<file path="config.mk">
export PLATFORM = ihp-sg13g2
export DESIGN_NAME = alu_mul_sequencer
export DESIGN_NICKNAME = d
export VERILOG_FILES = /design/src/rtl/alu_mul_sequencer_pkg.sv /design/src/rtl/alu_mul_sequencer.sv
export SDC_FILE = /design/constraint.sdc
export NUM_CORES = 1
export LEC_CHECK = 0
export BUFFER_PORTS_ARGS = -buffer_cell sg13g2_buf_2
export CORE_MARGIN = 17
export CORE_UTILIZATION = 47
export DETAILED_ROUTE_END_ITERATION = 12
export PLACE_DENSITY = 0.86
export SYNTH_ARGS = -nofsm -noshare
export SYNTH_HDL_FRONTEND = slang
export SYNTH_SLANG_ARGS = --single-unit
</file>
<file path="constraint.sdc">
create_clock -name clk -period 4.9 [get_ports clk]
set_input_delay 1.47 -clock clk [delete_from_list [all_inputs] [get_ports clk]]
set_output_delay 1.47 -clock clk [all_outputs]
set_load 0.02 [all_outputs]
</file>
<file path="src/rtl/alu_mul_sequencer_pkg.sv">
// Shared definitions for the shift-add multiply sequencer: the ALU opcode
// constants of the execute-stage ALU and the sequencer state type.
package alu_mul_sequencer_pkg;

   localparam int unsigned ALU_CTRL_W = 3;

   // Opcode encodings of the shared execute-stage ALU
   localparam logic [ALU_CTRL_W-1:0] ALU_AND = 3'b000;
   localparam logic [ALU_CTRL_W-1:0] ALU_OR  = 3'b001;
   localparam logic [ALU_CTRL_W-1:0] ALU_ADD = 3'b010;
   localparam logic [ALU_CTRL_W-1:0] ALU_SUB = 3'b110;
   localparam logic [ALU_CTRL_W-1:0] ALU_SLT = 3'b111;

   typedef enum logic [1:0] {
      IDLE = 2'd0,
      RUN  = 2'd1,
      DONE = 2'd2
   } mul_state_e;

endpackage

</file>
<file path="src/rtl/alu_mul_sequencer.sv">
// Unsigned XLEN x XLEN multiply (low XLEN bits) by shift-add on the shared ALU.
// Optional ALU_MUL_EARLY_TERM_EN ends RUN once the remaining multiplier is zero.
module alu_mul_sequencer
   import alu_mul_sequencer_pkg::*;
#(
   parameter int unsigned XLEN = 64
) (
   input  logic                  clk,
   input  logic                  reset,
   input  logic                  req_valid,
   output logic                  req_ready,
   input  logic [XLEN-1:0]       req_mcand,
   input  logic [XLEN-1:0]       req_mplier,
   input  logic                  abort,
   output logic                  resp_valid,
   input  logic                  resp_ready,
   output logic [XLEN-1:0]       resp_data,
   output logic                  busy,
   output logic [XLEN-1:0]       alu_a,
   output logic [XLEN-1:0]       alu_b,
   output logic [ALU_CTRL_W-1:0] alu_control,
   input  logic [XLEN-1:0]       alu_result
);

   localparam int unsigned CNT_W = $clog2(XLEN);

   mul_state_e       state_q, state_d;
   logic [XLEN-1:0]  acc_q, acc_d;
   logic [XLEN-1:0]  mcand_q, mcand_d;
   logic [XLEN-1:0]  mplier_q, mplier_d;
   logic [CNT_W-1:0] cnt_q, cnt_d;
   logic             last_step;

   // State and datapath registers
   always_ff @(posedge clk or posedge reset) begin
      if (reset) begin
         state_q  <= IDLE;
         acc_q    <= '0;
         mcand_q  <= '0;
         mplier_q <= '0;
         cnt_q    <= '0;
      end else begin
         state_q  <= state_d;
         acc_q    <= acc_d;
         mcand_q  <= mcand_d;
         mplier_q <= mplier_d;
         cnt_q    <= cnt_d;
      end
   end

`ifdef ALU_MUL_EARLY_TERM_EN
   assign last_step = (cnt_q == CNT_W'(XLEN - 1)) || ((mplier_q >> 1) == '0);
`else
   assign last_step = (cnt_q == CNT_W'(XLEN - 1));
`endif

   // Next-state, datapath update and output decode
   always_comb begin
      state_d     = state_q;
      acc_d       = acc_q;
      mcand_d     = mcand_q;
      mplier_d    = mplier_q;
      cnt_d       = cnt_q;
      req_ready   = 1'b0;
      resp_valid  = 1'b0;
      resp_data   = '0;
      busy        = 1'b0;
      alu_a       = '0;
      alu_b       = '0;
      alu_control = ALU_ADD;

      unique case (state_q)
         IDLE: begin
            req_ready = 1'b1;
            if (req_valid && !abort) begin
               mcand_d  = req_mcand;
               mplier_d = req_mplier;
               acc_d    = '0;
               cnt_d    = '0;
               state_d  = RUN;
            end
         end
         RUN: begin
            busy  = 1'b1;
            alu_a = acc_q;
            alu_b = mcand_q;
            if (abort) begin
               acc_d   = '0;
               state_d = IDLE;
            end else begin
               if (mplier_q[0]) begin
                  acc_d = alu_result;
               end
               mcand_d  = mcand_q << 1;
               mplier_d = mplier_q >> 1;
               cnt_d    = cnt_q + CNT_W'(1);
               if (last_step) begin
                  state_d = DONE;
               end
            end
         end
         DONE: begin
            busy       = 1'b1;
            resp_valid = 1'b1;
            resp_data  = acc_q;
            if (abort) begin
               acc_d   = '0;
               state_d = IDLE;
            end else if (resp_ready) begin
               state_d = IDLE;
            end
         end
         default: begin
            state_d = IDLE;
         end
      endcase
   end

endmodule
</file>
==> metrics.md, run 1 <==
| Metric | Value |
|---|---|
| Hold buffer count at cts | 0 |
| CTS H-tree depth | 5 |
| CP delay by family, top | buffers and inverters |
| XOR/XNOR Fraction of Synth Area | 0 |
| CP Capture Type | primary output |
| Metal4 Usage GRT | 0.0007072 |
| Seq/Total Area, Yosys | 0.5158 |
| Slew Limit Fails | 0 |
| Most frequent CP cell | buf_1 |
| First-pass GRT wire length | between 60 and 70 mm |
| Grt Metal2 use | 0.2660 |
| Final #Nets | approximately 1600 |
| Max Cap Viol | 0 |
| Combinational fraction of design power | 0.120 |
| R2R Setup Slk | roughly 2900 ps |
| Gr ovfl total | 0 |
| Final hold vios | 0 |
| Drc violations | 0 |
| DR WL Metal4 | roughly 940 um |
| Routed Antenna Nets | 0 |
| Worst setup SP type | flop |
| Vias in the first global route | roughly 8900 |
| Slowest stage cell, crit path | dfrbpq_1 |
| Final core occ | 0.6014 |
| Clock share of power | 0.315 |
| Seq cells post-synth | 200 |
| Vias per cell | slightly below 6 |
| Dpl ws | ~1800 ps |
| Max_slew headroom | 0.8796 |
| GRT Metal3 Usage | 0.1456 |
| Failing checks | fanout limit |
| DR vias | approximately 8300 |
| Port Buffers | approximately 390 |
| Die height | 235.0 um |
| Share of cells above drive strength 1 | 0.3182 |
| CTS max path bufs | 3 |
| Root Driver | buf_8 |
| Cell Pwr Density | 198.0 nW/um^2 |
| Mapped Area | ~19000 sq um |
| Number of detailed-route iterations in the first pass | 5 |
| WS Path Type | flop to primary output |
| Yosys warns | 1 |
| Final worst slack | 1580 ps |
| Synth unique cells | 27 |
| DR WL Metal3 | about 17 mm |
| Flop pwr share | 0.565 |
| Gpl congestion | roughly 0.57 |
| Simple-gate share of the synthesized area | 0.1375 |
| Slowest stage delay, CP | ~240 ps |
| Status | complete, but fails checks |
| Initial DRC count | between 400 and 500 |
| Worst Path Arrival | around 1900 ps |
| Die width | approximately 240 um |
| Routed len/inst | between 30 and 40 um |
| Placed cells | approximately 1400 |
| Max-fanout violation count | 1 |
| Post-route insts no fill | 1408 |
| Setup Viol. Count Final | 0 |
| TNS Setup | 0 ps |
| Tmin final | 3320 ps |
| Hold slack | roughly 300 ps |
| Ports | between 300 and 400 |
| Sw Ratio | 0.1805 |
| # rows | 52 |
| Antenna diodes | 0 |
| Slew @ Worst Pin | roughly 300 ps |
| CTS clock-pin slew for the worst setup and hold paths | 30 ps |
| Final wirelength | 43.13 mm |
| Largest family of logic cells by synthesized area | multiplexers |
| Core box area | roughly 39000 sq um |
| Leak | 1171 nW |
| Metal2 wire length | approximately 25 mm |
| Clk_skew | between 8 and 9 ps |
| Final period utilization | 0.6776 |
| Max frequency | 301.2 MHz |
| Max Fanout on Critical Path | 8 |
| Pin count of the biggest net entering global routing | 17 |
| Post-CTS sizing | 0 |
| Initial Util | 0.4817 |
| Initial antenna violation count | 0 |
| Min-delay worst type | flop to flop |
| Post-synthesis compound-gate area fraction | 0.09531 |
| Int Pwr | 3.847 mW |
| P_sw | between 0.8 and 0.9 mW |
| Maximum vdd ir drop | ~4100 uV |
| Mapped Avg Cell Area | approximately 21 sq um |
| Postcts setup bufs | 0 |
| Cells after synthesis | around 900 |
| Num CTS Buffers | 49 |
| CTS tree | done |
| Total track usage | 0.09990 |
| CP bufs+invs | 5 |
| Area grow syn2layout | 24.86% |
| CP Cell Sequence | nor2b_2 -> buf_1 -> buf_1 -> buf_1 -> buf_1 -> and2_1 -> buf_2 |
| CP required | roughly 3400 ps |
| Mux contribution to synthesized area | 0.1796 |
| Full die area | between 50000 and 60000 sq um |
| Clock Latency Late Sink | roughly 380 ps |
| GR peak layer | Metal2 |
| N_taps | 0 |
| RSZ-0062 raised after global routing | no |
| Placed wire-length estimate | 35.32 mm |
| Number of clock sinks | 200 |
## stage by stage
stage               power (mW)  area, sq um
global placement         3.216        22170
CTS                      4.719        23720
finish                   4.696        23720
floorplan                3.072        19010
detailed placement       3.238        22170
global route             4.855        23720
## metal layers
metal	vias to the layer above	share of wire
Metal1	4221	-
Metal4	0	0.022
Metal2	3939	0.57
Metal5	-	0
Metal3	147	0.40
## power groups by stage
stage	Sequential (mW)	Clock, mW	Combinational, mW
final	2.66	1.48	0.564
after global routing	2.68	1.57	0.612
after CTS	2.66	1.49	0.567
after detailed placement	2.67	0	0.563
after global placement	2.67	0	0.547
after floorplan	2.64	0	0.432
## logic make-up (layout without fill, tap and decap cells)
| logic type | Yosys count | in the layout |
|---|---|---|
| flip-flops | 200 | 200 |
| other | 2 | 3 |
| AND/OR/NAND/NOR | 287 | 287 |
| AO/OA/AOI/OAI | 148 | 148 |
| multiplexers | 188 | 188 |
| buffers and inverters | 81 | 582 |
## state kept, by name (all words and copies together) (netlist names)
register / flops
cnt_q: 6
mcand_q: 64
acc_q: 64
mplier_q: 64
state_q: 2
## worst register-to-register path: stages, from the launching register on
cell	delay, ps
dfrbpq_1	180
buf_1	150
nand2b_1	150
buf_1	180
nor3_2	160
buf_1	190
buf_1	170
buf_1	170
buf_1	160
buf_1	180
and2_1	130
a21o_1	70
## path summary, 6_finish.rpt
kind / start / to / cells past startpoint
worst max-delay path: state_q[1]$_DFFE_PP0P_ / alu_b[36] / 7
worst min-delay path: mcand_q[1]$_DFFE_PP0P_ / mcand_q[1]$_DFFE_PP0P_ / 2
worst max register to register: state_q[0]$_DFFE_PP0P_ / acc_q[29]$_DFFE_PP0P_ / 11
worst min register to register: mcand_q[1]$_DFFE_PP0P_ / mcand_q[1]$_DFFE_PP0P_ / 2
max in group asynchronous: reset / mcand_q[29]$_DFFE_PP0P_ / 6
min in group asynchronous: reset / mplier_q[0]$_DFFE_PP0P_ / 3
## cell usage in the layout (no fill, tap or decap), types with 4 or more instances in the layout
cell type	synthesis	layout
a21o_1	126	126
dfrbpq_1	200	200
nand3_1	4	4
and2_1	257	257
nand2b_1	5	5
inv_1	6	13
a21oi_1	5	5
buf_1	8	127
buf_16	1	16
buf_2	8	391
nor2_1	6	6
o21ai_1	13	13
mux2_1	188	188
nand2_1	4	4
buf_8	33	33
## cells in the mapped netlist
master    number  share of area
a21oi_1        5         0.0024
nand2_1        4         0.0015
and4_1         1        0.00076
nor2_2         3         0.0017
nor2b_2        2         0.0013
tielo          1        0.00038
nor2_1         6         0.0023
buf_2          8         0.0038
nand3_1        4         0.0019
or2_1          1        0.00048
dfrbpq_1     200           0.52
nand2b_1       5         0.0024
and2_1       257           0.12
nor4_1         1        0.00057
nor3_2         1        0.00086
buf_1          8         0.0031
o21ai_1       13         0.0062
a221oi_1       1        0.00076
inv_1          6         0.0017
a21o_1       126          0.084
tiehi          1        0.00038
nor2b_1        2        0.00096
buf_4         25          0.019
mux2_1       188           0.18
buf_16         1         0.0024
a22oi_1        3         0.0017
buf_8         33          0.041
## cell type report
class	count	area (sq um)
Multi-Input combinational cell	623	7835
Fill cell	1979	15720
Clock buffer	49	1504
Sequential cell	200	9798
Tie cell	3	21.77
Inverter	6	34.47
Clock inverter	8	43.55
Timing Repair Buffer	519	4483
Note: power is estimated with default switching activity, not from simulation.
==> run 2: changes to the inputs <==
--- a/config.mk
+++ b/config.mk
@@ -5,6 +5,7 @@
 export SDC_FILE = /design/constraint.sdc
 export NUM_CORES = 1
 export LEC_CHECK = 0
+export ABC_AREA = 1
 export BUFFER_PORTS_ARGS = -buffer_cell sg13g2_buf_2
 export CORE_MARGIN = 17
 export CORE_UTILIZATION = 47
==> constraint.sdc (replaced) <==
create_clock -name clk -period 2.72 [get_ports clk]
set_input_delay 0.816 -clock clk [delete_from_list [all_inputs] [get_ports clk]]
set_output_delay 0.816 -clock clk [all_outputs]
set_load 0.02 [all_outputs]
==> run 2 against run 1 <==
Net effect: the flow still finishes with violations (fanout limit); sequential share of layout area fell by 0.66 points; routed wire length is 4.1% higher; critical endpoint is now alu_b[53]; global-route usage rose by 0.31 points; combinational power is 150% higher; highest routed layer is now Metal5; core utilization rose by 0.97 points; clock-buffer cell count unchanged.
==> metrics.md, run 2 <==
| Metric | Value |
|---|---|
| Status | complete, but fails checks |
| Failing checks | fanout limit |
| Initial DRC count | 630 |
| Setup Viol. Count Final | 0 |
| Max-fanout violation count | 1 |
| Max frequency | roughly 430 MHz |
| Slew Limit Fails | 0 |
| Max_slew headroom | 0.8716 |
| Routed Antenna Nets | 0 |
| DR vias | around 10000 |
| Min-delay worst type | flop to flop |
| Die width | 235.1 um |
| Slew @ Worst Pin | 321.9 ps |
| Commonest non-fill, non-tap cells in the layout | buf_2 (400), nand2_1 (265), dfrbpq_1 (200), nor2_1 (198), o21ai_1 (193) |
| Initial antenna violation count | 0 |
| Synth unique cells | 22 |
| CP Cell Sequence | nand2_2 -> buf_2 -> buf_1 -> buf_1 -> nor2b_1 -> buf_2 |
| Postcts setup bufs | 0 |
| First-pass GRT wire length | approximately 68 mm |
| Number of detailed-route iterations in the first pass | 5 |
| Clock Latency Late Sink | roughly 370 ps |
| Slowest stage delay, CP | 220 ps |
| Worst Path Arrival | 1510 ps |
| Cell Pwr Density | 371.1 nW/um^2 |
| Top-count cell post-synth | nand2_1 |
| Drc violations | 0 |
| Cells after synthesis | between 1000 and 1500 |
| Num CTS Buffers | 49 |
| Post-CTS sizing | 0 |
| Number of clock sinks | 200 |
| Share of cells above drive strength 1 | 0.2514 |
| CTS H-tree depth | 5 |
| TNS Setup | 0 ps |
| N_taps | 0 |
| Port Buffers | about 390 |
| Leak | about 1100 nW |
| Top cells by area, synth | dfrbpq_1 (52%), nand2_1 (10%), o21ai_1 (9.2%) |
| Gr ovfl total | 0 |
| Full die area | between 50000 and 60000 sq um |
| Metal2 wire length | approximately 21 mm |
| Slowest stage cell, crit path | dfrbpq_1 |
| Die height | between 200 and 250 um |
| CP required | about 1900 ps |
| CP Capture Type | primary output |
| Cell taking the most area after synthesis | dfrbpq_1 |
| Top FF cell, synth | dfrbpq_1 |
| Initial Util | 0.4819 |
| Tot Pwr | a little under 9 mW |
| DR WL Metal3 | roughly 23 mm |
| Commonest non-fill, non-tap cell in the layout | buf_2 |
| Yosys warns | 1 |
| CTS tree | done |
| Area grow syn2layout | 26.82% |
| Mapped Avg Cell Area | between 10 and 15 sq um |
| Ports | 395 |
| Top-area cell type share of the netlist area | 0.5155 |
| Max Cap Viol | 0 |
| Top cells by count, synth | nand2_1 (265), dfrbpq_1 (200), nor2_1 (198) |
| Tmin final | approximately 2300 ps |
| Vias in the first global route | 10221 |
| CTS clock-pin slew for the worst setup and hold paths | roughly 30 ps |
| Post-Layout Inst Area | between 20000 and 25000 sq um |
| Final period utilization | 0.8563 |
| Worst setup SP type | flop |
| Seq cells post-synth | 200 |
| Seq/Total Area, Yosys | 0.5155 |
| Final #Nets | 2029 |
| Maximum vdd ir drop | 6912 uV |
| CTS max path bufs | 3 |
| Final hold vios | 0 |
| CP bufs+invs | 4 |
| Total track usage | 0.1030 |
| Gpl congestion | approximately 0.61 |
| # rows | 52 |
| Placement Cell Area | about 23000 sq um |
| Pin count of the biggest net entering global routing | 17 |
| Routed len/inst | roughly 24 um |
| RSZ-0062 raised after global routing | no |
| Mapped Area | 19010 sq um |
| Hold buffer count at cts | 0 |
| Root Driver | buf_8 |
| Antenna diodes | 0 |
| Biggest regs | acc_q (64), mcand_q (64), mplier_q (64) |
| Final core occ | 0.6112 |
| Core box area | between 30000 and 40000 sq um |
| CP delay by family, top | buffers and inverters |
| Clk_skew | between 6 and 7 ps |
| Placed wire-length estimate | around 37 mm |
| DR WL Metal4 | ~1.1 mm |
| Vias per cell | about 5.6 |
| Final wirelength | roughly 45 mm |
| WS Path Type | flop to primary output |
| Max Fanout on Critical Path | 8 |
## run 2: stage by stage
stage,hold slack [ps],std cells,worst slack [ps]
CTS,289.0,1838,373.1
floorplan,266.9,1314,818.6
detailed placement,281.2,1781,534.7
global placement,276.5,1781,584.2
global route,295.8,1838,269.1
finish,285.0,1838,390.9
## run 2: path summary, 6_finish.rpt
path,from,end,slack [ps],depth (start not counted)
min in group asynchronous,reset,mcand_q[43]$_DFFE_PP0P_,830,3
worst max register to register,state_q[1]$_DFFE_PP0P_,mplier_q[55]$_DFFE_PP0P_,640,13
max in group asynchronous,reset,mcand_q[19]$_DFFE_PP0P_,1370,5
worst min-delay path,acc_q[39]$_DFFE_PP0P_,acc_q[39]$_DFFE_PP0P_,290,2
worst min register to register,acc_q[39]$_DFFE_PP0P_,acc_q[39]$_DFFE_PP0P_,290,2
worst max-delay path,state_q[0]$_DFFE_PP0P_,alu_b[53],390,6
## run 2: power breakdown
part,switching (mW),total (mW),internal [mW]
logic,0.838,1.41,0.568
clock network,0.870,2.62,1.75
registers,0.175,4.91,4.74
total,1.88,8.94,7.06
## run 2: logic make-up after synthesis
logic type      count (synthesis)  share of synthesized area
compound gates                328                     0.1568
buf+inv                       239                     0.1109
flops                         200                     0.5155
other cells                     2                  0.0007637
simple gates                  544                     0.2160
## run 2: area by class of cell
type / count / area, sq um
multi-input combinational: 872 / 7085
fill: 2040 / 15340
timing repair buffer: 566 / 4879
clock inverter: 8 / 43.55
inverter: 140 / 771.1
sequential: 200 / 9798
tie: 3 / 21.77
clock buffer: 49 / 1504
## run 2: layer usage
layer   part of all wire  vias to the layer above  global-route usage
Metal2              0.47                     4646              0.2364
Metal4             0.024                        4                   0
Metal5           0.00016                        -                   0
Metal1                 -                     5327                   -
Metal3              0.50                      227              0.1804
## run 2: worst reg2reg max path: stages, from the launching register on
cell and delay, ps:
dfrbpq_1 220, inv_2 50, nand2_2 110, buf_2 180
buf_1 220, buf_1 200, buf_1 170, buf_1 180
buf_1 170, buf_1 180, nand2_1 80, o21ai_1 60
nand2_1 80, o21ai_1 50
==> run 3: changes to the inputs <==
--- a/config.mk
+++ b/config.mk
@@ -10,6 +10,7 @@
 export CORE_MARGIN = 17
 export CORE_UTILIZATION = 47
 export DETAILED_ROUTE_END_ITERATION = 12
+export GPL_TIMING_DRIVEN = 0
 export PLACE_DENSITY = 0.86
 export SYNTH_ARGS = -nofsm -noshare
 export SYNTH_HDL_FRONTEND = slang
==> run 3 against run 2 <==
Net effect: the flow still finishes with violations (fanout limit); sequential power barely moved; routed wire length up 15%; highest routed layer unchanged; register-to-register slack improved by 310 ps; cell area increased by 3.8%; worst setup slack got worse by 200 ps; global-route usage rose by 1.6 points; combinational power is 13% higher; non-clock buffer count is 50 higher; core utilization up 2.4 points.
==> metrics.md, run 3 (synthesized netlist as in run 2, its figures left out) <==
| Metric | Value |
|---|---|
| Status | complete, but fails checks |
| Failing checks | fanout limit |
| Most frequent CP cell | buf_2 |
| Gr ovfl total | 0 |
| # rows | between 50 and 60 |
| Worst Path Arrival | about 1700 ps |
| Metal2 wire length | 25.19 mm |
| Reg2reg end | mplier_q[28]$_DFFE_PP0P_ |
| Fill count | between 2000 and 2500 |
| Tmin final | between 2000 and 3000 ps |
| Setup Viol. Count Final | 0 |
| Number of clock sinks | 200 |
| Min-delay worst type | flop to flop |
| Number of detailed-route iterations in the first pass | 5 |
| CP Capture Type | primary output |
| Port Buffers | roughly 400 |
| Slew @ Worst Pin | between 300 and 400 ps |
| Register area | just under 10000 sq um |
| Core box area | 39440 sq um |
| Slowest stage cell, crit path | dfrbpq_1 |
| CTS clock-pin slew for the worst setup and hold paths | 30 ps |
| Placement Cell Area | between 20000 and 25000 sq um |
| Commonest non-fill, non-tap cell in the layout | buf_2 |
| N_taps | 0 |
| Max-fanout violation count | 1 |
| CP Cell Sequence | inv_2 -> nand2_2 -> buf_4 -> buf_4 -> buf_1 -> buf_2 -> buf_2 -> buf_1 -> nor2_1 -> buf_2 |
| Drc violations | 0 |
| Root Driver | buf_8 |
| Clock Latency Late Sink | approximately 370 ps |
| Share of cells above drive strength 1 | 0.2749 |
| Final #Nets | slightly above 2000 |
| Vias in the first global route | 10924 |
| Gpl congestion | ~0.60 |
| Initial antenna violation count | 0 |
| Maximum vdd ir drop | 6162 uV |
| Initial Util | 0.4819 |
| Ports | 395 |
| CTS max path bufs | 3 |
| R2R depth | 10 |
| Final period utilization | 0.9284 |
| Vias per cell | between 5 and 6 |
| Max Fanout on Critical Path | 8 |
| Max_slew headroom | 0.8493 |
| DR WL Metal3 | ~25 mm |
| Area grow syn2layout | 31.69% |
| R2R Setup Slk | 950 ps |
| Leak | between 1000 and 1500 nW |
| Routed len/inst | 27.37 um |
| Placed wire-length estimate | 42.69 mm |
| R2r startpoint | state_q[0]$_DFFE_PP0P_ |
| Die width | approximately 240 um |
| Tot Pwr | ~9 mW |
| CP bufs+invs | 8 |
| CP delay by family, top | buffers and inverters |
| Worst setup SP type | flop |
| Num CTS Buffers | 49 |
| Routed Antenna Nets | 0 |
| WS Path Type | flop to primary output |
| Hold Path Stages | 2 |
| Full die area | between 50000 and 60000 sq um |
| Total track usage | 0.1188 |
| Postcts setup bufs | 0 |
| Antenna diodes | 0 |
| Hold path start | acc_q[36]$_DFFE_PP0P_ |
| TNS Setup | 0 ps |
| CP required | around 1900 ps |
| DR WL Metal4 | about 1.5 mm |
| DR vias | between 10000 and 15000 |
| RSZ-0062 raised after global routing | no |
| Clk_skew | ~6.7 ps |
| CTS H-tree depth | 5 |
| Max frequency | 396.0 MHz |
| Post-Layout Inst Area | around 25000 sq um |
| Multi-input gate area | ~7100 sq um |
| Die height | approximately 240 um |
| CTS tree | done |
| Commonest non-fill, non-tap cells in the layout | buf_2 (413), nand2_1 (265), dfrbpq_1 (200), nor2_1 (198), o21ai_1 (193) |
| Pin count of the biggest net entering global routing | 17 |
| Slowest stage delay, CP | 220 ps |
| Hold Path End | acc_q[36]$_DFFE_PP0P_ |
| Biggest regs | acc_q (64), mcand_q (64), mplier_q (64) |
| Cell Pwr Density | about 370 nW/um^2 |
| First-pass GRT wire length | 76.64 mm |
| Final wirelength | 51.68 mm |
| Initial DRC count | a little under 700 |
| Slew Limit Fails | 0 |
| Max Cap Viol | 0 |
| Final hold vios | 0 |
[run 3: cell count changes in the layout (fill, tap and decap cells not counted), sizes merged]
cell,previous run,this run
buf,615,665
[run 3: worst max path at each step]
stage,slack [ps],cells past startpoint,start,endpoint
4_1_cts,100,9,state_q[1]$_DFFE_PP0P_,alu_b[34]
3_5_place_dp,270,11,abort,mplier_q[55]$_DFFE_PP0P_
2_1_floorplan,820,1,reset,acc_q[0]$_DFFE_PP0P_
5_1_grt,30,10,state_q[1]$_DFFE_PP0P_,alu_a[59]
6_report,190,10,state_q[1]$_DFFE_PP0P_,alu_a[61]
3_3_place_gp,270,2,reset,mplier_q[24]$_DFFE_PP0P_
[run 3: metrics by stage]
stage	instances	util	worst slack (ps)	hold WS, ps
2_1_floorplan	1314	-	818.6	266.9
3_3_place_gp	1705	0.5722	268.0	277.9
3_5_place_dp	1829	0.5950	273.0	281.4
4_1_cts	1886	0.6342	102.6	290.0
5_1_grt	1888	0.6347	34.15	305.2
6_report	1888	0.6347	194.7	288.3
[run 3: power by group]
part / internal [mW] / switching [mW]
sequential: 4.74 / 0.155
combinational: 0.679 / 0.907
clock: 1.75 / 0.904
total: 7.17 / 1.97
[run 3: cell type report]
type | instances | area share
multi-input cells | 872 | 0.2831
clock inverters | 8 | 0.001740
flip-flops and latches | 200 | 0.3914
tie cells | 3 | 0.0008699
clock buffers | 49 | 0.06009
plain buffers | 99 | 0.05364
inverters | 140 | 0.03081
repair buffers | 517 | 0.1783
[run 3: repair_timing]
action	CTS	global route
resized for setup	0	1
endpoints found under the setup margin	0	2
hold buffers	0	0
[run 3: worst reg2reg max path: cells and delay by family (launching register included)]
kind / cells / stage delay, ps
buffers and inverters: 5 / 850
DFF: 1 / 210
AOI/OAI and AO/OA: 1 / 60
and+or+nand+nor: 4 / 530
[run 3: routing by layer]
layer | part of all wire | GRT usage | up-vias
Metal1 | - | - | 5423
Metal2 | 0.49 | 0.2804 | 5051
Metal3 | 0.48 | 0.2017 | 276
Metal4 | 0.029 | 0.0004715 | 2
Metal5 | 0.00039 | 0 | -
